### src/rtl/hazard_ctrl_pkg.sv
// rtl/hazard_ctrl_pkg.sv - shared types and defaults for the issue-stage interlock
package hazard_ctrl_pkg;

    // Which long-latency producer owns a pending scoreboard entry.
    typedef enum logic [1:0] {
        SB_NONE   = 2'd0,
        SB_LOAD   = 2'd1,
        SB_MULDIV = 2'd2
    } sb_src_e;

    // Pipeline control bundle driven toward IF/ID/EX.
    typedef struct packed {
        logic stall_if;
        logic stall_id;
        logic bubble_ex;
        logic flush_if_id;
    } hazard_t;

    localparam int MULDIV_LAT_DEFAULT = 4;
    localparam int MAX_LOADS_DEFAULT  = 2;

    // One-hot register mask; x0 never maps to a bit so it can never be pending or cleared.
    function automatic logic [31:0] reg_onehot(input logic [4:0] r);
        return (r == 5'd0) ? 32'd0 : (32'd1 << r);
    endfunction

endpackage

### src/rtl/hazard_ctrl_muldiv_timer.sv
// rtl/hazard_ctrl_muldiv_timer.sv - mul/div latency countdown with registered completion pulse
//
// Ports:
//   clk, reset      clock, asynchronous active-low reset
//   start           a mul/div issues this cycle
//   start_rd        destination of the issuing mul/div
//   busy            countdown running
//   count           cycles left until the result cycle (0 when idle)
//   done            one-cycle pulse: result written this cycle
//   done_rd         destination of the completing mul/div (0 when done is low)
module hazard_ctrl_muldiv_timer #(
    parameter int MULDIV_LAT = 4,
    parameter int CNT_W      = $clog2(MULDIV_LAT)
) (
    input  logic             clk,
    input  logic             reset,
    input  logic             start,
    input  logic [4:0]       start_rd,
    output logic             busy,
    output logic [CNT_W-1:0] count,
    output logic             done,
    output logic [4:0]       done_rd
);

    logic [CNT_W-1:0] count_q;
    logic [4:0]       rd_q;
    logic             last_cycle;

    // count==1 means the result lands next cycle. A new issue may arrive in this same
    // cycle, so the completing rd is copied to done_rd before rd_q is overwritten.
    assign last_cycle = (count_q == CNT_W'(1));
    assign busy       = (count_q != '0);
    assign count      = count_q;

    always_ff @(posedge clk or negedge reset) begin
        if (!reset) begin
            count_q <= '0;
            rd_q    <= 5'd0;
            done    <= 1'b0;
            done_rd <= 5'd0;
        end else begin
            done    <= last_cycle;
            done_rd <= last_cycle ? rd_q : 5'd0;
            if (start) begin
                count_q <= CNT_W'(MULDIV_LAT - 1);
                rd_q    <= start_rd;
            end else if (busy) begin
                count_q <= count_q - CNT_W'(1);
            end
        end
    end

endmodule

### src/rtl/hazard_ctrl.sv
// rtl/hazard_ctrl.sv - ID->EX interlock: long-latency scoreboard, stall/bubble/flush generation
//
// Ports:
//   clk, reset                         clock, asynchronous active-low reset
//   id_valid/id_rs1/id_rs2/id_rd       instruction in ID and its registers
//   id_wen/id_is_load/id_is_muldiv     ID instruction class
//   load_done/load_done_rd             returning load (visible on load bypass this cycle)
//   ex_redirect                        EX mispredict, squashes ID
//   stall_if/stall_id/bubble_ex        interlock controls (combinational)
//   flush_if_id                        squash IF/ID (combinational)
//   muldiv_done/muldiv_rd              registered mul/div completion pulse
//   loads_inflight                     registered outstanding-load count
module hazard_ctrl
    import hazard_ctrl_pkg::*;
#(
    parameter int MULDIV_LAT = MULDIV_LAT_DEFAULT,
    parameter int MAX_LOADS  = MAX_LOADS_DEFAULT
) (
    input  logic       clk,
    input  logic       reset,
    input  logic       id_valid,
    input  logic [4:0] id_rs1,
    input  logic [4:0] id_rs2,
    input  logic [4:0] id_rd,
    input  logic       id_wen,
    input  logic       id_is_load,
    input  logic       id_is_muldiv,
    input  logic       load_done,
    input  logic [4:0] load_done_rd,
    input  logic       ex_redirect,
    output logic       stall_if,
    output logic       stall_id,
    output logic       bubble_ex,
    output logic       flush_if_id,
    output logic       muldiv_done,
    output logic [4:0] muldiv_rd,
    output logic [2:0] loads_inflight
);

    localparam int CNT_W = $clog2(MULDIV_LAT);

    logic [31:0]      pend_q;
    sb_src_e          src_q [32];
    logic [2:0]       loads_q;

    logic             md_busy;
    logic [CNT_W-1:0] md_count;

    logic             ld_clr;
    logic [31:0]      clear_now;
    logic [31:0]      blocked;
    logic             raw, waw, struct_md, struct_ld;
    logic             hazard_hit;
    logic             issue;
    logic             sb_set;
    logic             ld_issue, ld_ret;
    hazard_t          haz;

    hazard_ctrl_muldiv_timer #(
        .MULDIV_LAT (MULDIV_LAT),
        .CNT_W      (CNT_W)
    ) u_muldiv_timer (
        .clk      (clk),
        .reset    (reset),
        .start    (issue & id_is_muldiv),
        .start_rd (id_rd),
        .busy     (md_busy),
        .count    (md_count),
        .done     (muldiv_done),
        .done_rd  (muldiv_rd)
    );

    // A returning load only retires an entry a load owns; a mul/div entry with the same
    // rd must survive an unrelated load return.
    assign ld_clr    = load_done & pend_q[load_done_rd] & (src_q[load_done_rd] == SB_LOAD);
    assign clear_now = (ld_clr ? reg_onehot(load_done_rd) : 32'd0)
                     | (muldiv_done ? reg_onehot(muldiv_rd) : 32'd0);
    // Registers whose value is neither in the register file nor on a bypass this cycle.
    assign blocked   = pend_q & ~clear_now;

    assign raw       = ((id_rs1 != 5'd0) & blocked[id_rs1]) | ((id_rs2 != 5'd0) & blocked[id_rs2]);
    assign waw       = id_wen & (id_rd != 5'd0) & blocked[id_rd];
    // The mul/div unit accepts a new op once the current one is in its final cycle.
    assign struct_md = id_is_muldiv & md_busy & (md_count > CNT_W'(1));
    // A same-cycle load return frees a slot for the waiting load.
    assign struct_ld = id_is_load & (loads_q == 3'(MAX_LOADS)) & ~load_done;

    // Gated by reset so every output reads 0 while reset is held.
    assign hazard_hit = reset & id_valid & (raw | waw | struct_md | struct_ld);

    // Redirect wins over stall: the ID instruction is being squashed anyway.
    assign haz.flush_if_id = reset & ex_redirect;
    assign haz.stall_id    = hazard_hit & ~ex_redirect;
    assign haz.stall_if    = haz.stall_id;
    assign haz.bubble_ex   = hazard_hit | haz.flush_if_id;

    assign stall_if    = haz.stall_if;
    assign stall_id    = haz.stall_id;
    assign bubble_ex   = haz.bubble_ex;
    assign flush_if_id = haz.flush_if_id;

    assign issue    = id_valid & ~hazard_hit & ~ex_redirect;
    assign sb_set   = issue & id_wen & (id_rd != 5'd0) & (id_is_load | id_is_muldiv);
    assign ld_issue = issue & id_is_load;
    assign ld_ret   = load_done & (loads_q != 3'd0);

    assign loads_inflight = loads_q;

    // Scoreboard: clears first, then the set, so a same-cycle set of the same reg wins.
    always_ff @(posedge clk or negedge reset) begin
        if (!reset) begin
            pend_q <= 32'd0;
            for (int r = 0; r < 32; r++) begin
                src_q[r] <= SB_NONE;
            end
        end else begin
            for (int r = 1; r < 32; r++) begin
                if (clear_now[r]) begin
                    pend_q[r] <= 1'b0;
                    src_q[r]  <= SB_NONE;
                end
            end
            if (sb_set) begin
                pend_q[id_rd] <= 1'b1;
                src_q[id_rd]  <= id_is_load ? SB_LOAD : SB_MULDIV;
            end
        end
    end

    always_ff @(posedge clk or negedge reset) begin
        if (!reset) begin
            loads_q <= 3'd0;
        end else begin
            case ({ld_issue, ld_ret})
                2'b10:   loads_q <= loads_q + 3'd1;
                2'b01:   loads_q <= loads_q - 3'd1;
                default: loads_q <= loads_q;
            endcase
        end
    end

    // A load return with nothing outstanding points at a broken load/store unit.
    a_no_spurious_load_done : assert property (
        @(posedge clk) disable iff (!reset) !(load_done && loads_q == 3'd0)
    );

endmodule

### config.mk
export PLATFORM = asap7
export DESIGN_NAME = hazard_ctrl
export DESIGN_NICKNAME = d
export VERILOG_FILES = /design/src/rtl/hazard_ctrl_pkg.sv /design/src/rtl/hazard_ctrl_muldiv_timer.sv /design/src/rtl/hazard_ctrl.sv
export SDC_FILE = /design/constraint.sdc
export NUM_CORES = 1
export LEC_CHECK = 0
export BUFFER_PORTS_ARGS = -buffer_cell BUFx2_ASAP7_75t_R
export CORE_ASPECT_RATIO = 2
export CORE_UTILIZATION = 35
export CORNER = BC
export CTS_CLUSTER_DIAMETER = 10
export DETAILED_ROUTE_END_ITERATION = 6
export GPL_ROUTABILITY_DRIVEN = 0
export PLACE_DENSITY_LB_ADDON = 0.25
export SLEW_MARGIN = 30
export SYNTH_ARGS = -nofsm -noshare
export SYNTH_HDL_FRONTEND = slang
export SYNTH_SLANG_ARGS = --single-unit
### constraint.sdc
# times in ps, capacitances in fF
create_clock -name clk -period 1250 [get_ports clk]
set_input_delay 62.5 -clock clk [delete_from_list [all_inputs] [get_ports clk]]
set_output_delay 62.5 -clock clk [all_outputs]
set_load 1 [all_outputs]
### asap7_excerpts/config.mk
# Excerpt of asap7/config.mk
# The design's config.mk overrides what is set with ?=.
export DONT_USE_CELLS          = *x1p*_ASAP7* *xp*_ASAP7*
export DONT_USE_CELLS          += SDF* ICG*
export IO_PLACER_H             ?= M4
export IO_PLACER_V             ?= M5
export PLACE_DENSITY ?= 0.60
export MIN_ROUTING_LAYER       ?= M2
export MIN_CLK_ROUTING_LAYER   ?= M4
export MAX_ROUTING_LAYER       ?= M7
### asap7_excerpts/tech.lef
# Excerpt of asap7/lef/asap7_tech_1x_201209.lef
LAYER M2
  TYPE ROUTING ;
  DIRECTION HORIZONTAL ;
  WIDTH 0.018 ;
  PITCH 0.045 0.036 ;
END M2
LAYER M3
  TYPE ROUTING ;
  DIRECTION VERTICAL ;
  PITCH 0.036 ;
  WIDTH 0.018 ;
END M3
LAYER M4
  TYPE ROUTING ;
  DIRECTION HORIZONTAL ;
  PITCH 0.048 ;
  WIDTH 0.024 ;
END M4
LAYER M5
  TYPE ROUTING ;
  DIRECTION VERTICAL ;
  PITCH 0.048 ;
  WIDTH 0.024 ;
END M5
LAYER M6
  TYPE ROUTING ;
  DIRECTION HORIZONTAL ;
  PITCH 0.064 ;
  WIDTH 0.032 ;
END M6
LAYER M7
  TYPE ROUTING ;
  DIRECTION VERTICAL ;
  PITCH 0.064 ;
  WIDTH 0.032 ;
  TYPE ROUTING ;
  DIRECTION VERTICAL ;
END M7
# Excerpt of asap7/lef/asap7sc7p5t_28_R_1x_220121a.lef
SITE asap7sc7p5t
  CLASS CORE ;
  SIZE 0.054 BY 0.270 ;
END asap7sc7p5t
### asap7_excerpts/setRC.tcl
# Excerpt of asap7/setRC.tcl
# kohm/um and fF/um, for estimates until the routed wires are extracted.
set_layer_rc -layer M2 -resistance 4.62311E-02 -capacitance 1.84542E-01
set_layer_rc -layer M3 -resistance 3.63251E-02 -capacitance 1.53955E-01
set_layer_rc -layer M4 -resistance 2.03083E-02 -capacitance 1.89434E-01
set_layer_rc -layer M5 -resistance 1.93005E-02 -capacitance 1.71593E-01
set_layer_rc -layer M6 -resistance 1.18619E-02 -capacitance 1.76146E-01
set_layer_rc -layer M7 -resistance 1.25311E-02 -capacitance 1.47030E-01
set_wire_rc -signal -resistance 3.23151E-02 -capacitance 1.73323E-01
set_wire_rc -clock -resistance 5.13971E-02 -capacitance 1.44549E-01
### asap7_excerpts/cells.lib
/* Excerpt of the cell library that the flow read, with its values unchanged. Cells: for some kinds
   of gate, the type with the most instances after synthesis of run 1. It also covers part of the
   worst setup path after synthesis of run 1. Some of that path's arcs have their delay table, with
   only the index points near the path's slews and loads. Where several tables fit an arc's edges,
   the slowest sets its delay; tables that set no delay on this path are left out. Further tables
   are examples, with their first few index points only. All files have the units and conditions of
   the first. Other cells, attributes and tables are omitted. */
/* asap7/lib/NLDM/asap7sc7p5t_AO_RVT_FF_nldm_211120.lib.gz */
library (asap7sc7p5t_AO_RVT_FF_nldm_211120) {
  delay_model : table_lookup;
  capacitive_load_unit (1,ff);
  leakage_power_unit : "1pW";
  time_unit : "1ps";
  voltage_unit : "1V";
  input_threshold_pct_fall : 50;
  input_threshold_pct_rise : 50;
  nom_temperature : 0;
  nom_voltage : 0.77;
  output_threshold_pct_fall : 50;
  output_threshold_pct_rise : 50;
  slew_lower_threshold_pct_fall : 10;
  slew_lower_threshold_pct_rise : 10;
  slew_upper_threshold_pct_fall : 90;
  slew_upper_threshold_pct_rise : 90;
  operating_conditions (PVT_0P77V_0C) {
    process : 1;
    temperature : 0;
    voltage : 0.77;
  }
  lu_table_template (delay_template_7x7_x1) {
    variable_1 : input_net_transition;
    variable_2 : total_output_net_capacitance;
  }
  cell (AO21x1_ASAP7_75t_R) {
    area : 0.08748;
    leakage_power () {
      value : 82.0151;
    }
    pin (Y) {
      direction : output;
      function : "(A1 * A2) + (B)";
    }
    pin (A1) {
      direction : input;
      capacitance : 0.620008;
    }
    pin (A2) {
      direction : input;
      capacitance : 0.634173;
    }
    pin (B) {
      direction : input;
      capacitance : 0.634463;
    }
  }
  cell (AO221x1_ASAP7_75t_R) {
    area : 0.1458;
    pin (Y) {
      direction : output;
      function : "(A1 * A2) + (B1 * B2) + (C)";
      timing () {
        related_pin : "A1";
        timing_sense : positive_unate;
        timing_type : combinational;
        when : "(A2 * !B1 * !B2 * !C)";
        cell_rise (delay_template_7x7_x1) {
          index_1 ("20, 40");
          index_2 ("1.44, 2.88");
          values ( \
            "26.8135, 31.1992", \
            "31.9914, 36.3843" \
          );
        }
      }
    }
    pin (A1) {
      direction : input;
      capacitance : 0.524398;
    }
    pin (A2) {
      direction : input;
      capacitance : 0.490212;
    }
    pin (B1) {
      direction : input;
      capacitance : 0.570435;
    }
    pin (B2) {
      direction : input;
      capacitance : 0.537586;
    }
    pin (C) {
      direction : input;
      capacitance : 0.534412;
    }
  }
}
/* asap7/lib/NLDM/asap7sc7p5t_INVBUF_RVT_FF_nldm_220122.lib.gz */
library (asap7sc7p5t_INVBUF_RVT_FF_nldm_211120) {
  lu_table_template (delay_template_7x7_x1) {
    variable_1 : input_net_transition;
    variable_2 : total_output_net_capacitance;
  }
  cell (BUFx2_ASAP7_75t_R) {
    area : 0.0729;
    pin (Y) {
      direction : output;
      function : "A";
      timing () {
        related_pin : "A";
        timing_sense : positive_unate;
        timing_type : combinational;
        cell_fall (delay_template_7x7_x1) {
          index_1 ("5, 10, 20");
          index_2 ("1.44, 2.88, 5.76, 11.52");
          values ( \
            "13.3951, 15.6055, 19.421, 26.363", \
            "15.033, 17.2451, 21.0313, 27.9712", \
            "18.1586, 20.3794, 24.1683, 31.066" \
          );
        }
      }
    }
    pin (A) {
      direction : input;
      capacitance : 0.577042;
    }
  }
  cell (INVx1_ASAP7_75t_R) {
    area : 0.04374;
    pin (Y) {
      direction : output;
      function : "!A";
      timing () {
        related_pin : "A";
        timing_sense : negative_unate;
        timing_type : combinational;
        cell_rise (delay_template_7x7_x1) {
          index_1 ("5, 10, 20");
          index_2 ("2.88, 5.76, 11.52, 23.04");
          values ( \
            "10.9386, 18.4988, 33.611, 63.8098", \
            "12.5882, 20.1878, 35.2695, 65.3812", \
            "16.0743, 23.6779, 38.7117, 68.7532" \
          );
        }
      }
    }
    pin (A) {
      direction : input;
      capacitance : 0.683716;
    }
  }
}
/* asap7/lib/NLDM/asap7sc7p5t_OA_RVT_FF_nldm_211120.lib.gz */
library (asap7sc7p5t_OA_RVT_FF_nldm_211120) {
  lu_table_template (delay_template_7x7_x1) {
    variable_1 : input_net_transition;
    variable_2 : total_output_net_capacitance;
  }
  cell (OA21x2_ASAP7_75t_R) {
    area : 0.10206;
    pin (Y) {
      direction : output;
      function : "(A1 * B) + (A2 * B)";
      timing () {
        related_pin : "A2";
        timing_sense : positive_unate;
        timing_type : combinational;
        cell_fall (delay_template_7x7_x1) {
          index_1 ("5, 10, 20, 40");
          index_2 ("1.44, 2.88");
          values ( \
            "16.8908, 19.3758", \
            "18.2879, 20.7219", \
            "21.2878, 23.7336", \
            "25.9783, 28.526" \
          );
        }
      }
    }
    pin (A1) {
      direction : input;
      capacitance : 0.618357;
    }
    pin (A2) {
      direction : input;
      capacitance : 0.64849;
    }
    pin (B) {
      direction : input;
      capacitance : 0.636321;
    }
  }
}
/* asap7/lib/NLDM/asap7sc7p5t_SIMPLE_RVT_FF_nldm_211120.lib.gz */
library (asap7sc7p5t_SIMPLE_RVT_FF_nldm_250407) {
  lu_table_template (delay_template_7x7) {
    variable_1 : input_net_transition;
    variable_2 : total_output_net_capacitance;
  }
  cell (AND3x1_ASAP7_75t_R) {
    area : 0.08748;
    cell_leakage_power : 64.4823;
    leakage_power () {
      value : 64.4823;
    }
    pin (Y) {
      direction : output;
      function : "(A * B * C)";
    }
    pin (A) {
      direction : input;
      capacitance : 0.653322;
    }
    pin (B) {
      direction : input;
      capacitance : 0.612447;
    }
    pin (C) {
      direction : input;
      capacitance : 0.645417;
    }
  }
  cell (OR5x1_ASAP7_75t_R) {
    area : 0.11664;
    pin (Y) {
      direction : output;
      function : "(A) + (B) + (C) + (D) + (E)";
      timing () {
        related_pin : "B";
        timing_sense : positive_unate;
        timing_type : combinational;
        cell_fall (delay_template_7x7) {
          index_1 ("5, 10");
          index_2 ("0.72, 1.44");
          values ( \
            "27.619, 30.7983", \
            "28.5754, 31.7457" \
          );
        }
      }
    }
    pin (A) {
      direction : input;
      capacitance : 0.56734;
    }
    pin (B) {
      direction : input;
      capacitance : 0.522478;
    }
    pin (C) {
      direction : input;
      capacitance : 0.520474;
    }
    pin (D) {
      direction : input;
      capacitance : 0.52088;
    }
    pin (E) {
      direction : input;
      capacitance : 0.561649;
    }
  }
}
/* asap7/lib/NLDM/asap7sc7p5t_SEQ_RVT_FF_nldm_220123.lib */
library (asap7sc7p5t_SEQ_RVT_FF_nldm_220123) {
  power_lut_template (passive_power_template_7x1) {
    variable_1 : input_transition_time;
  }
  cell (DFFASRHQNx1_ASAP7_75t_R) {
    area : 0.37908;
    leakage_power () {
      value : 190.671;
    }
    pin (QN) {
      direction : output;
      function : "IQN";
    }
    pin (CLK) {
      direction : input;
      capacitance : 0.503152;
      internal_power () {
        when : "(!D * !RESETN * !SETN * !QN)";
        rise_power (passive_power_template_7x1) {
          index_1 ("5, 10");
          values ( \
            "0.3345, 0.32966" \
          );
        }
      }
    }
    pin (D) {
      direction : input;
      capacitance : 0.623429;
    }
    pin (RESETN) {
      direction : input;
      capacitance : 0.802909;
    }
    pin (SETN) {
      direction : input;
      capacitance : 1.16446;
    }
    ff (IQN,IQNN) {
      clear : "!SETN";
      clocked_on : "CLK";
      next_state : "!D";
      preset : "!RESETN";
    }
  }
}
Word-level counts from Yosys, hierarchy flattened
Index checks and enable logic that the tools add are counted.
{ "word_totals": {"regBits": 112, "in_bits": 28, "out_inout_bits": 13} }
{ "op_classes": {"shifts": 2, "n_reduce_logical": 11, "n_eq_ne": 5, "add_sub_neg": 3, "bitwise_logic": 37, "n_mux": 89, "n_lt_le_gt_ge": 9} }
{ "ops": {"columns": ["op", "n"], "rows": [
  ["$mux W32", 5],
  ["$mux W2", 37],
  ["$bwmux W64", 1],
  ["$or A32 B32 Y32", 2],
  ["$shl A1 B5 Y32 const A", 2],
  ["$mux W62", 1],
  ["$mux W1", 36],
  ["$and A32 B32 Y32", 1],
  ["$not A32 Y32", 1],
  ["$lt A5 B6 Y1 const B", 4],
  ["$and A1 B1 Y1", 22],
  ["$bmux W1 S5", 4],
  ["$reduce_bool A5 Y1", 3],
  ["$ge A6 B6 Y1 const B", 2],
  ["$not A5 Y6", 2],
  ["$bmux W2 S5", 1],
  ["$demux W2 S5", 1],
  ["$logic_not A5 Y1", 2],
  ["$eq A2 B1 Y1 const B", 3],
  ["$lt A6 B1 Y1 const B", 1],
  ["$or A1 B1 Y1", 6],
  ["$pmux W3 S2", 1],
  ["$reduce_bool A2 Y1", 3],
  ["$demux W1 S5", 1],
  ["11 further kinds", 14]
]} }

Depth between registers and ports, before layout
Gate-level depths: netlist of run 1.
{ "logic_depth": {"depth_word": 25, "ltp_mapped": 19, "mapped_depth_nobuf": 13} }

Hierarchy
From an unflattened synthesis of run 1, not the netlist that was laid out.
{ "hier_totals": {"hier_cells": 1043, "area_unflattened_um2": 132.649} }
{ "modules_own_cells": {"columns": ["mod", "cells_per_inst", "n_inst", "area_per_inst_um2"], "rows": [
  ["hazard_ctrl", 999, 1, 125.228],
  ["hazard_ctrl_muldiv_timer", 44, 1, 7.421]
]} }

Worst setup path after synthesis of run 1
Ideal clock, no wire load.
{ "synth_timing": {"path_kind": "in2out", "startpoint": "input load_done_rd[3]", "endpoint": "output stall_if", "t_arrival_ps": 408.2, "required_ps": 1187.5, "path_stages": 16, "path_slack_ps": 779.3, "path_buffers": 5, "path_cell_list": "BUFx3 > INVx1 > AO221x1 > AO22x1 > BUFx2 > OAI21x1 > BUFx3 > BUFx2 > OR5x1 > AO32x1 > OA21x2 > OR5x1 > OA31x2 > OA31x2 > AND2x2 > BUFx2"} }
{ "synth_between": {"elab_chain_cells": 19} }
{ "synth_lines": {"columns": ["element", "line", "rtl"], "rows": [
  ["from (decl)", "hazard_ctrl.sv:29", "input logic [4:0] load_done_rd,"],
  ["$not A5 Y6 (implied by the code)", "hazard_ctrl.sv:75", "assign ld_clr = load_done & pend_q[load_done_rd] & (src_q[load_done_rd] == SB_LOAD);"],
  ["$bmux W2 S5", "hazard_ctrl.sv:75", null],
  ["$mux W2 (implied by the code) (2 in series)", "hazard_ctrl.sv:75", null],
  ["$eq A2 B1 Y1", "hazard_ctrl.sv:75", null],
  ["$and A1 B1 Y1", "hazard_ctrl.sv:75", null],
  ["$mux W32 *", "hazard_ctrl.sv:76", "assign clear_now = (ld_clr ? reg_onehot(load_done_rd) : 32'd0)"],
  ["$or A32 B32 Y32 *", "hazard_ctrl.sv:77", "| (muldiv_done ? reg_onehot(muldiv_rd) : 32'd0);"],
  ["$not A32 Y32 *", "hazard_ctrl.sv:79", "assign blocked = pend_q & ~clear_now;"],
  ["$and A32 B32 Y32 *", "hazard_ctrl.sv:79", null],
  ["$bmux W1 S5", "hazard_ctrl.sv:81", "assign raw = ((id_rs1 != 5'd0) & blocked[id_rs1]) | ((id_rs2 != 5'd0) & blocked[id_rs2]);"],
  ["$mux W1 (implied by the code)", "hazard_ctrl.sv:81", null],
  ["$and A1 B1 Y1", "hazard_ctrl.sv:81", null],
  ["$or A1 B1 Y1", "hazard_ctrl.sv:81", null],
  ["$or A1 B1 Y1 * (3 in series)", "hazard_ctrl.sv:89", "assign hazard_hit = reset & id_valid & (raw | waw | struct_md | struct_ld);"],
  ["$and A1 B1 Y1 *", "hazard_ctrl.sv:89", null],
  ["$and A1 B1 Y1 *", "hazard_ctrl.sv:93", "assign haz.stall_id = hazard_hit & ~ex_redirect;"],
  ["to (decl)", "hazard_ctrl.sv:31", "output logic stall_if,"]
]} }
Mark *: on every way between the ends. The rest lies on a longest branch, timed or not. The select of a mux whose other input is x is not followed.

Final worst setup path of run 1
{ "layout_timing": {"startpoint": "input load_done_rd[0]", "endpoint": "register src_q[60] (netlist name)"} }
{ "layout_between": {"elab_chain_cells": 25} }
{ "layout_lines": {"columns": ["element", "line", "rtl"], "rows": [
  ["$not A5 Y6 (implied by the code)", "hazard_ctrl.sv:75", null],
  ["$bmux W2 S5", "hazard_ctrl.sv:75", null],
  ["$mux W2 (implied by the code) (2 in series)", "hazard_ctrl.sv:75", null],
  ["$eq A2 B1 Y1", "hazard_ctrl.sv:75", null],
  ["$and A1 B1 Y1", "hazard_ctrl.sv:75", null],
  ["$mux W32 *", "hazard_ctrl.sv:76", null],
  ["$or A32 B32 Y32 *", "hazard_ctrl.sv:77", null],
  ["$not A32 Y32", "hazard_ctrl.sv:79", null],
  ["[... 3 more ...]", null, null],
  ["$and A1 B1 Y1", "hazard_ctrl.sv:81", null],
  ["$or A1 B1 Y1", "hazard_ctrl.sv:81", null],
  ["$or A1 B1 Y1 (3 in series)", "hazard_ctrl.sv:89", null],
  ["$and A1 B1 Y1", "hazard_ctrl.sv:89", null],
  ["$not A1 Y1", "hazard_ctrl.sv:102", "assign issue = id_valid & ~hazard_hit & ~ex_redirect;"],
  ["$and A1 B1 Y1 (2 in series)", "hazard_ctrl.sv:102", null],
  ["$and A1 B1 Y1 (3 in series)", "hazard_ctrl.sv:103", "assign sb_set = issue & id_wen & (id_rd != 5'd0) & (id_is_load | id_is_muldiv);"],
  ["$mux W62 *", "hazard_ctrl.sv:123", "if (sb_set) begin"],
  ["to (signal, indexed assignment)", "hazard_ctrl.sv:125", "src_q[id_rd] <= id_is_load ? SB_LOAD : SB_MULDIV;"],
  ["to (decl)", "hazard_ctrl.sv:43", "sb_src_e src_q [32];"]
]} }
Marks and branches as above.
A chain may end at the register's enable or synchronous reset.

Use of the excerpt's cells after synthesis of run 1
{ "synth_cells_by_type": {"columns": ["cell_type", "n", "area_um2"], "rows": [
  ["AND3x1", 137, 11.985],
  ["DFFASRHQNx1", 110, 41.699],
  ["AO21x1", 109, 9.535],
  ["INVx1", 109, 4.768],
  ["BUFx2", 47, 3.426],
  ["OA21x2", 33, 3.368],
  ["AO221x1", 15, 2.187],
  ["OR5x1", 15, 1.750],
  ["types not in the excerpt (33)", 518, 55.462],
  ["all cells", 1093, 134.180]
]} }

Cell delays on the worst setup path before layout of run 1
Ideal clock, no wire load.
{ "synth_path_start": {"path_kind": "in2out", "port_arrival_ps": 62.5} }
{ "synth_path_arcs": {"columns": ["cell_type", "arc", "edges", "in_slew_ps", "fanout", "output_load_fF", "cell_delay_ps", "out_arrival_ps"], "rows": [
  ["BUFx3", "A->Y", "fall->fall", 0.0, 9, 6.28, 15.3, 77.8],
  ["INVx1", "A->Y", "fall->rise", 13.6, 9, 5.77, 21.5, 99.3],
  ["AO221x1", "A1->Y", "rise->rise", 36.3, 2, 1.78, 32.1, 131.4],
  ["AO22x1", "A2->Y", "rise->rise", 16.2, 1, 0.58, 18.7, 150.1],
  ["BUFx2", "A->Y", "rise->rise", 8.3, 9, 7.19, 22.2, 172.3],
  ["OAI21x1", "A2->Y", "rise->fall", 24.2, 2, 1.27, 10.2, 182.5],
  ["BUFx3", "A->Y", "fall->fall", 13.9, 10, 6.04, 19.5, 202.0],
  ["BUFx2", "A->Y", "fall->fall", 13.3, 10, 6.19, 22.6, 224.6],
  ["OR5x1", "C->Y", "fall->fall", 18.4, 3, 1.70, 36.3, 260.9],
  ["AO32x1", "B2->Y", "fall->fall", 16.7, 2, 1.73, 27.8, 288.6],
  ["OA21x2", "A2->Y", "fall->fall", 13.5, 1, 0.52, 17.8, 306.4],
  ["OR5x1", "B->Y", "fall->fall", 5.9, 1, 1.16, 29.7, 336.1],
  ["OA31x2", "A3->Y", "fall->fall", 13.8, 1, 0.98, 18.1, 354.2],
  ["OA31x2", "A1->Y", "fall->fall", 8.5, 6, 3.86, 21.8, 376.0],
  ["AND2x2", "A->Y", "fall->fall", 15.7, 2, 1.58, 18.6, 394.6],
  ["BUFx2", "A->Y", "fall->fall", 7.7, 1, 1.00, 13.6, 408.2]
]} }
{ "synth_path_end": {"t_arrival_ps": 408.2, "required_ps": 1187.5, "path_slack_ps": 779.3} }

==> results.yml, run 1 <==
floorplan:
  design.die.area_um2: 470
  start_util_pct: 35.4
  die_height_um: 29.7
  io_pins: 41
  rows: 102
  coreArea_um2: 379
  die_w_um: 15.8
power:
  vdd_drop_max_v: 0.000792
  power_density_nw_per_um2: 2180
  p_leak_nw: 78.5
  power_mw: 0.318
global_routing:
  overflow: 0
  grt_pass1_wl_um: 5990
  gr-usage-all-layers_pct: 10.5
  grt_max_degree: 64
  grt_pass1_vias: 9975
worst_setup_path:
  crit_family: "compound AO/OA/AOI/OAI gates"
  cp.arrival_ps: 727
  worst_path_max_delay_cell: "OAI21x1"
  path_cells: "BUFx2, BUFx3, INVx2, AND2x2, AO221x1, AO22x1, OAI21x1, OAI21x1, OA33x2, AO22x1, AO211x2, AND5x1, AO31x2, BUFx3, AND5x1, AO22x2"
  crit_path_max_fanout: 59
  crit_type: "input pin to register"
  critPathBufInv: 4
  cp-start-kind: "input pin"
  cp.required_ps: 1281
  cp-end-kind: "register"
  slowest_delay_ps: 67
worst_hold_path:
  hold_class: "input pin to register"
synth:
  synth_top_cell_by_area: "DFFASRHQNx1"
  synth_common_cells: "137 x AND3x1, 110 x DFFASRHQNx1, 109 x AO21x1, 109 x INVx1, 86 x NAND2x1"
  synth_warnings: 1
  synth_flop_cell: "DFFASRHQNx1"
  syn-cell-area_um2: 134
  post-synth-top-count-cell: "AND3x1"
  synth_top_cell_area_share_pct: 31.1
  netlist_instances: 1093
  synth.area.top_cells: "DFFASRHQNx1 31%, AND3x1 8.9%, AO21x1 7.1%"
  avgSynthCellArea_um2: 0.123
  ys_ff_latch: 110
  async_flop_share_pct: 100
  synth-seq-area-share_pct: 31.1
  synth_cell_types: 41
clock_tree:
  hold_buffers: 0
  cts_setup_buffers: 0
  clock_tree.buffer_depth: 2
  clkSinkCount: 110
  cts_tree: "built"
  cts_max_level: 3
  cts_resized: 0
  path_clk_slew_ps: 16
  cts_buffers: 9
  cts_root_buffer: "BUFx8"
  clk_latency_ps: 47
sta:
  finalHoldViolCount: 0
  fmax_mhz: 1440
  tns_ps: 0
  slew_headroom_pct: 34.9
  skew_ps: 4.34
  worst_pin_slew_ps: 208
  drv_slew: 0
  finalCritPeriodShare_pct: 55.7
  finalSetupViolCount: 0
  min_period_ps: 696
  rsz0062_at_grt: "no"
drt:
  wl_um: 4190
  post_drt_wl_per_cell_um: 2.99
  post-route-drc-count: 0
  drtIter0Drc: 341
  vias_per_cell: 8.25
  vias: 11600
  drtPass1Iterations: 4
  ant_nets: 0
final_layout:
  drive_gt1_share_pct: 20.0
  num_antenna_cells: 0
  layout.nets: 1219
  area_growth_pct: 8.56
place:
  dp_hpwl_um: 3090
  place.port_buffers: 40
status:
  status: "finished clean"
flow_run:
  maxCapViolCount: 0
## logic make-up (layout without fill, tap and decap cells)
kind of cell | count (synthesis) | after routing | synth area share [%]
DFF | 110 | 110 | 31.1
and+or+nand+nor | 491 | 491 | 33.8
AOI/OAI and AO/OA | 312 | 312 | 27.3
other | 1 | 110 | 0.0326
xor gates and xnor gates | 1 | 1 | 0.120
buffers and inverters | 178 | 172 | 7.71
## metal layers
metal / track usage, % / vias up / routed length [um]
M1: - / 4021 / -
M2: 23.6 / 6559 / 1440
M3: 22.1 / 882 / 2150
M4: 3.00 / 85 / 492
M5: 2.45 / 2 / 103
M6: 0 / 2 / 0
M7: 0 / - / 0
## worst paths after layout
kind	startpoint	to	slack, ps	cells past startpoint
hold reg to reg	pend_q[19]$_DFF_PN0_	pend_q[19]$_DFF_PN0_	39	1
min in group asynchronous	reset	loads_inflight[0]$_DFFE_PN0P_	54	2
setup reg to reg	pend_q[25]$_DFF_PN0_	src_q[60]$_DFF_PN0_	649	14
hold / removal	id_is_muldiv	u_muldiv_timer.count[1]$_DFFE_PN0P_	38	2
setup / recovery	load_done_rd[0]	src_q[60]$_DFF_PN0_	554	16
max in group asynchronous	reset	src_q[19]$_DFF_PN0_	1077	3
## metrics by stage
| step | std cells | area (um2) | hold WS [ps] | worst slack (ps) | util [%] |
|---|---|---|---|---|---|
| 2_1_floorplan | 1202 | 139 | 37.0 | 779 | - |
| 3_3_place_gp | 1382 | 143 | 38.4 | 478 | 37.6 |
| 3_5_place_dp | 1382 | 143 | 38.6 | 469 | 37.6 |
| 4_1_cts | 1398 | 145 | 35.5 | 517 | 38.2 |
| 5_1_grt | 1400 | 146 | 35.6 | 556 | 38.4 |
| 6_report | 1400 | 146 | 37.7 | 554 | 38.4 |
## placed cells by master, fill, tap and decap left out, types with 4 or more instances in the layout
cell type,count
AND3x1,137
DFFASRHQNx1,110
TIEHIx1,110
INVx1,109
AO21x1,109
NAND2x1,86
AND2x2,60
OR3x1,47
NOR2x1,46
BUFx2,41
OAI21x1,37
OA211x2,35
OA21x2,33
OR4x1,30
OR2x2,26
AOI21x1,24
AND4x1,19
AO221x1,15
OR5x1,15
AOI211x1,13
AND5x1,13
AOI221x1,9
BUFx8,9
OA31x2,6
AO32x1,6
AOI22x1,5
NOR3x1,5
AO22x1,5
NAND3x1,5
AO31x2,4
BUFx3,4
## power breakdown
group          internal [mW]  leakage, nW  total, mW  switching [mW]
clock network         0.0369         1.82     0.0861          0.0492
logic                 0.0423         64.8      0.109          0.0667
registers              0.110         11.9      0.123          0.0125
## cell type report
type | instances | area (um2)
flip-flops and latches | 110 | 41.7
fillers | 1932 | 234
well taps | 204 | 5.95
inverters | 110 | 4.83
repair buffers | 46 | 3.91
clock buffers | 10 | 1.65
tie cells | 110 | 4.81
clock inverters | 6 | 0.744
multi-input cells | 804 | 82.1
## sequential cells by signal, indices dropped and copies added, names as in the netlist
signal                  cells
src_q                      62
pend_q                     32
u_muldiv_timer.done_rd      5
u_muldiv_timer.rd_q         5
loads_inflight              3
u_muldiv_timer.count        2
u_muldiv_timer.done         1
Note: power is estimated with default switching activity, not from simulation.
==> run 2, diff against run 1 <==
Clock period 1250 ps to 600 ps, I/O delays scaled along.
==> run 2 against run 1 <==
Effect of this change: sequential power is 110% higher; cell count is 0.71% higher; power is 120% higher; first-iteration DRC count is 4.7% lower; setup slack worse by 450 ps; combinational power is 110% higher; sequential share of layout area is 0.16 points lower; largest power group unchanged; wire length is 1.5% lower; core utilization is 0.22 points higher; die area stayed put; final area is 0.57% higher; sequential cell count stayed put.
==> results.yml, run 2 (synthesis gave the netlist of run 1 again) <==
status:
  status: "finished clean"
clock_tree:
  cts_resized: 0
  clock_tree.buffer_depth: 2
  cts_setup_buffers: 0
  cts_max_level: 3
  hold_buffers: 0
  cts_tree: "built"
  clk_latency_ps: 46
  clkSinkCount: 110
  cts_root_buffer: "BUFx8"
  cts_buffers: 9
  path_clk_slew_ps: 16
final_layout:
  drive_gt1_share_pct: 20.6
  fillers: 2009
  largest_reg_flops: 62
  layout_commonest_cell: "AND3x1"
  top_register: "src_q"
  final_cell_mix: "137 x AND3x1, 110 x DFFASRHQNx1, 110 x TIEHIx1"
  layout.nets: 1229
  num_antenna_cells: 0
  reg.largest.list: "src_q: 62 flops, pend_q: 32 flops"
  stdcell_area_um2: 147
  area_growth_pct: 9.18
global_routing:
  grt_pass1_vias: 9988
  grt_pass1_wl_um: 5970
  gr-usage-all-layers_pct: 10.5
  overflow: 0
  grt_max_degree: 112
power:
  power_mw: 0.688
  power_density_nw_per_um2: 4700
  vdd_drop_max_v: 0.00156
  p_leak_nw: 79.3
drt:
  ant_nets: 0
  route.m3.wl_um: 2090
  drtIter0Drc: 325
  wl_m2_um: 1430
  post_drt_wl_per_cell_um: 2.93
  drtPass1Iterations: 4
  wl_m4_um: 482
  wl_um: 4130
  post-route-drc-count: 0
  vias: 11600
  vias_per_cell: 8.19
sta:
  finalCritPeriodShare_pct: 82.6
  holdWs_ps: 6.40
  finalSetupViolCount: 0
  skew_ps: 3.81
  worst_pin_slew_ps: 214
  finalHoldViolCount: 0
  rsz0062_at_grt: "no"
  drv_slew: 0
  min_period_ps: 496
  slew_headroom_pct: 33.2
  tns_ps: 0
  fmax_mhz: 2020
worst_setup_path:
  r2r_end: "src_q[11]$_DFF_PN0_"
  reg2regPathDepth: 15
  crit_path_max_fanout: 28
  cp-end-kind: "register"
  cp.required_ps: 632
  r2r_setup_slack_ps: 111
  crit_type: "input pin to register"
  cp-start-kind: "input pin"
  r2r_start: "pend_q[0]$_DFFE_PN0P_"
  cp.arrival_ps: 528
floorplan:
  design.die.area_um2: 470
  die_height_um: 29.7
  rows: 102
  coreArea_um2: 379
  start_util_pct: 35.4
  die_w_um: 15.8
  io_pins: 41
place:
  place_area_um2: 144
  dp_hpwl_um: 3110
  place.port_buffers: 40
worst_hold_path:
  hold_end: "u_muldiv_timer.count[0]$_DFFE_PN0P_"
  hp-start: "id_is_muldiv"
  hold_class: "input pin to register"
  hold_depth: 2
flow_run:
  maxCapViolCount: 0
## run 2: cell types whose count changed in the layout (fill, tap and decap cells not counted), sizes merged
cell	previous run	this run
BUF	56	68
CKINVDC	1	0
INV	115	114
## run 2: per-stage QoR
step           setup slack, ps  instances  util (%)
2_1_floorplan              189       1202         -
3_5_place_dp              71.6       1394      38.0
4_1_cts                    116       1410      38.6
6_report                   104       1410      38.6
5_1_grt                   98.7       1410      38.6
3_3_place_gp              76.1       1394      38.0
## run 2: critical path, stage by stage
cell     delay, ps
BUFx2           32
INVx2           41
AND2x2          34
AO221x1         28
AO22x1          22
OAI21x1         24
BUFx3           32
OR5x1           47
AO32x1          32
OAI21x1         12
AND5x1          30
AO31x2          17
AO31x2          49
BUFx6f          34
AND3x1          21
OR2x2           14
## run 2: per-layer routing
metal,global-route usage (%),up-vias
M6,0.0408,2
M7,0.0233,-
M4,2.84,112
M2,23.4,6414
M5,2.95,4
M1,-,4041
M3,21.7,979
## run 2: worst max path at each step
stage / startpoint / to / slack, ps / cells past startpoint
global route: load_done_rd[0] / src_q[24]$_DFF_PN0_ / 99 / 16
finish: load_done_rd[0] / src_q[11]$_DFF_PN0_ / 104 / 16
global placement: load_done_rd[0] / loads_inflight[1]$_DFFE_PN0P_ / 76 / 16
floorplan: load_done_rd[3] / src_q[61]$_DFF_PN0_ / 189 / 17
detailed placement: load_done_rd[0] / loads_inflight[1]$_DFFE_PN0P_ / 72 / 16
CTS: load_done_rd[0] / stall_id / 116 / 15
## run 2: power by group
part	switching (mW)	total (mW)	internal, mW	leakage (nW)
registers	0.0257	0.255	0.230	11.9
clock network	0.100	0.206	0.105	2.27
logic	0.138	0.227	0.0886	65.1
## run 2: cell type report
class,count,area (um2),share of cell area [%]
flip-flops and latches,110,41.7,28.5
tie cells,110,4.81,3.28
clock buffers,12,2.27,1.55
inverters,110,4.83,3.29
well taps,204,5.95,4.06
clock inverters,4,0.306,0.209
multi-input cells,804,82.1,56.0
repair buffers,56,4.55,3.11
==> run 3, diff against run 2 <==
Settings changed: ABC_AREA set to 1.
Clock period 600 ps to 500 ps, I/O delays scaled along.
==> run 3 against run 2 <==
Effect of this change: final area up 11%; sequential share of layout area shrank 2.8 points; global-route usage down 0.63 points; sequential power up 14%; setup slack worse by 84 ps; critical path depth increased by 9; hold slack improved by 0.38 ps; sequential cell count stayed put.
==> results.yml, run 3 <==
final_layout:
  final_cells: 1567
  num_antenna_cells: 0
  layout.nets: 1376
  fillers: 2150
  area_growth_pct: 10.7
  seqCellArea_um2: 41.7
  layout_commonest_cell: "OAI21x1"
  stdcell_area_um2: 163
  final_cell_mix: "235 x OAI21x1, 186 x NOR2x1, 164 x NAND2x1"
  largest_reg_flops: 62
  reg.largest.list: "src_q: 62 flops, pend_q: 32 flops"
  drive_gt1_share_pct: 12.9
  top_register: "src_q"
  multi_input_area_um2: 91.2
place:
  place.port_buffers: 40
  place_area_um2: 159
  dp.cells: 1544
  post-place-ws_ps: -11.3
  dp_hpwl_um: 3130
global_routing:
  grt_max_degree: 111
  grt_pass1_vias: 10500
  gr-usage-all-layers_pct: 9.84
  overflow: 0
  grt_pass1_wl_um: 6140
floorplan:
  io_pins: 41
  rows: 107
  coreArea_um2: 417
  die_w_um: 16.5
  design.die.area_um2: 511
  start_util_pct: 35.3
  die_height_um: 31.0
sta:
  skew_ps: 3.66
  finalCritPeriodShare_pct: 96.1
  fin_ws_ps: 19.7
  slew_headroom_pct: 49.4
  rsz0062_at_grt: "no"
  worst_pin_slew_ps: 162
  drv_slew: 0
  finalHoldViolCount: 0
  fmax_mhz: 2080
  min_period_ps: 480
  finalSetupViolCount: 0
  holdWs_ps: 6.78
synth:
  synth_cell_types: 31
  synth_common_cells: "235 x OAI21x1, 186 x NOR2x1, 165 x NAND2x1, 140 x INVx1, 110 x DFFASRHQNx1"
  netlist_instances: 1216
  avgSynthCellArea_um2: 0.121
  syn-cell-area_um2: 147
  synth.area.top_cells: "DFFASRHQNx1 28%, OAI21x1 19%, NOR2x1 11%"
  synth-seq-area-share_pct: 28.4
  synth_warnings: 1
  async_flop_share_pct: 100
  synth_flop_cell: "DFFASRHQNx1"
  post-synth-top-count-cell: "OAI21x1"
  synth_top_cell_area_share_pct: 28.4
  synth_top_cell_by_area: "DFFASRHQNx1"
  ys_ff_latch: 110
power:
  power_density_nw_per_um2: 5240
  vdd_drop_max_v: 0.00180
  p_leak_nw: 84.6
drt:
  drtPass1Iterations: 4
  post-route-drc-count: 0
  drtIter0Drc: 145
  vias_per_cell: 7.24
  ant_nets: 0
  wl_um: 4090
  vias: 11300
  post_drt_wl_per_cell_um: 2.61
worst_setup_path:
  cp.arrival_ps: 518
  cp-start-kind: "input pin"
  crit_type: "input pin to register"
  crit_path_max_fanout: 34
  slowest_delay_ps: 29
  worst_path_max_delay_cell: "NAND2x2"
  cp-end-kind: "register"
  cp.required_ps: 538
clock_tree:
  cts_tree: "built"
  cts_buffers: 9
  path_clk_slew_ps: 17
  cts_setup_buffers: 0
  clock_tree.buffer_depth: 2
  cts_root_buffer: "BUFx8"
  clkSinkCount: 110
  clk_latency_ps: 46
  cts_max_level: 3
flow_run:
  maxCapViolCount: 0
status:
  status: "finished clean"
worst_hold_path:
  hold_class: "input pin to register"
==> run 3: final cells by class <==
cell class / count / area share (%)
clock buffer: 10 / 1.08
clock inverter: 6 / 0.941
inverter: 146 / 4.06
multi-input combinational: 878 / 56.0
sequential: 110 / 25.6
tap: 214 / 3.84
tie: 110 / 2.96
timing repair buffer: 93 / 5.48
==> run 3: kinds of logic (layout without fill, tap and decap cells) <==
group | after synthesis | after routing | synth area share (%)
AO/OA/AOI/OAI | 372 | 372 | 28.6
XOR/XNOR | 2 | 2 | 0.218
buffers and inverters | 227 | 255 | 9.65
flip-flops | 110 | 110 | 28.4
other | 1 | 110 | 0.0298
AND/OR/NAND/NOR | 504 | 504 | 33.1
==> run 3: stage by stage <==
step / power [mW] / utilization (%) / TNS (ps)
final: 0.853 / 39.1 / 0
after global routing: 0.881 / 39.1 / 0
after CTS: 0.853 / 39.0 / 0
after detailed placement: 0.618 / 38.1 / -109
after global placement: 0.616 / 38.1 / -42.3
after floorplan: 0.562 / - / 0
==> run 3: final timing paths <==
kind / start / to / slack [ps] / cells after the start
worst max-delay path: load_done_rd[0] / src_q[10]$_DFF_PN0_ / 20 / 25
worst min-delay path: id_rd[0] / u_muldiv_timer.rd_q[0]$_DFFE_PN0P_ / 7 / 3
worst max register to register: src_q[28]$_DFF_PN0_ / src_q[10]$_DFF_PN0_ / 25 / 24
worst min register to register: u_muldiv_timer.count[0]$_DFFE_PN0P_ / u_muldiv_timer.done$_DFF_PN0_ / 44 / 1
max in group asynchronous: reset / src_q[53]$_DFF_PN0_ / 402 / 4
min in group asynchronous: reset / pend_q[0]$_DFFE_PN0P_ / 9 / 3
==> run 3: repair_timing <==
| item | in CTS | in global routing |
|---|---|---|
| setup endpoints to repair | 0 | 8 |
| hold buffers | 5 | 1 |
| hold endpoints to repair | 5 | 2 |
| gates resized for setup | 0 | 2 |
==> run 3: critical path, delay by kind of cell <==
kind,cells,cell delay [ps]
buffers and inverters,4,89
AOI/OAI and AO/OA,9,137
and+or+nand+nor,12,215
==> run 3: layer usage <==
| layer | vias up | routed length, um | track usage [%] |
|---|---|---|---|
| M6 | 0 | 0 | 0 |
| M2 | 6508 | 1510 | 22.1 |
| M3 | 625 | 2200 | 21.6 |
| M1 | 4160 | - | - |
| M5 | 0 | 82 | 2.09 |
| M4 | 56 | 291 | 1.69 |
| M7 | - | 0 | 0 |
==> run 3: where the power goes <==
group / switching (mW) / total (mW) / leakage, nW / internal (mW)
sequential: 0.0309 / 0.291 / 11.4 / 0.260
combinational: 0.212 / 0.324 / 71.0 / 0.112
clock: 0.135 / 0.238 / 2.13 / 0.103
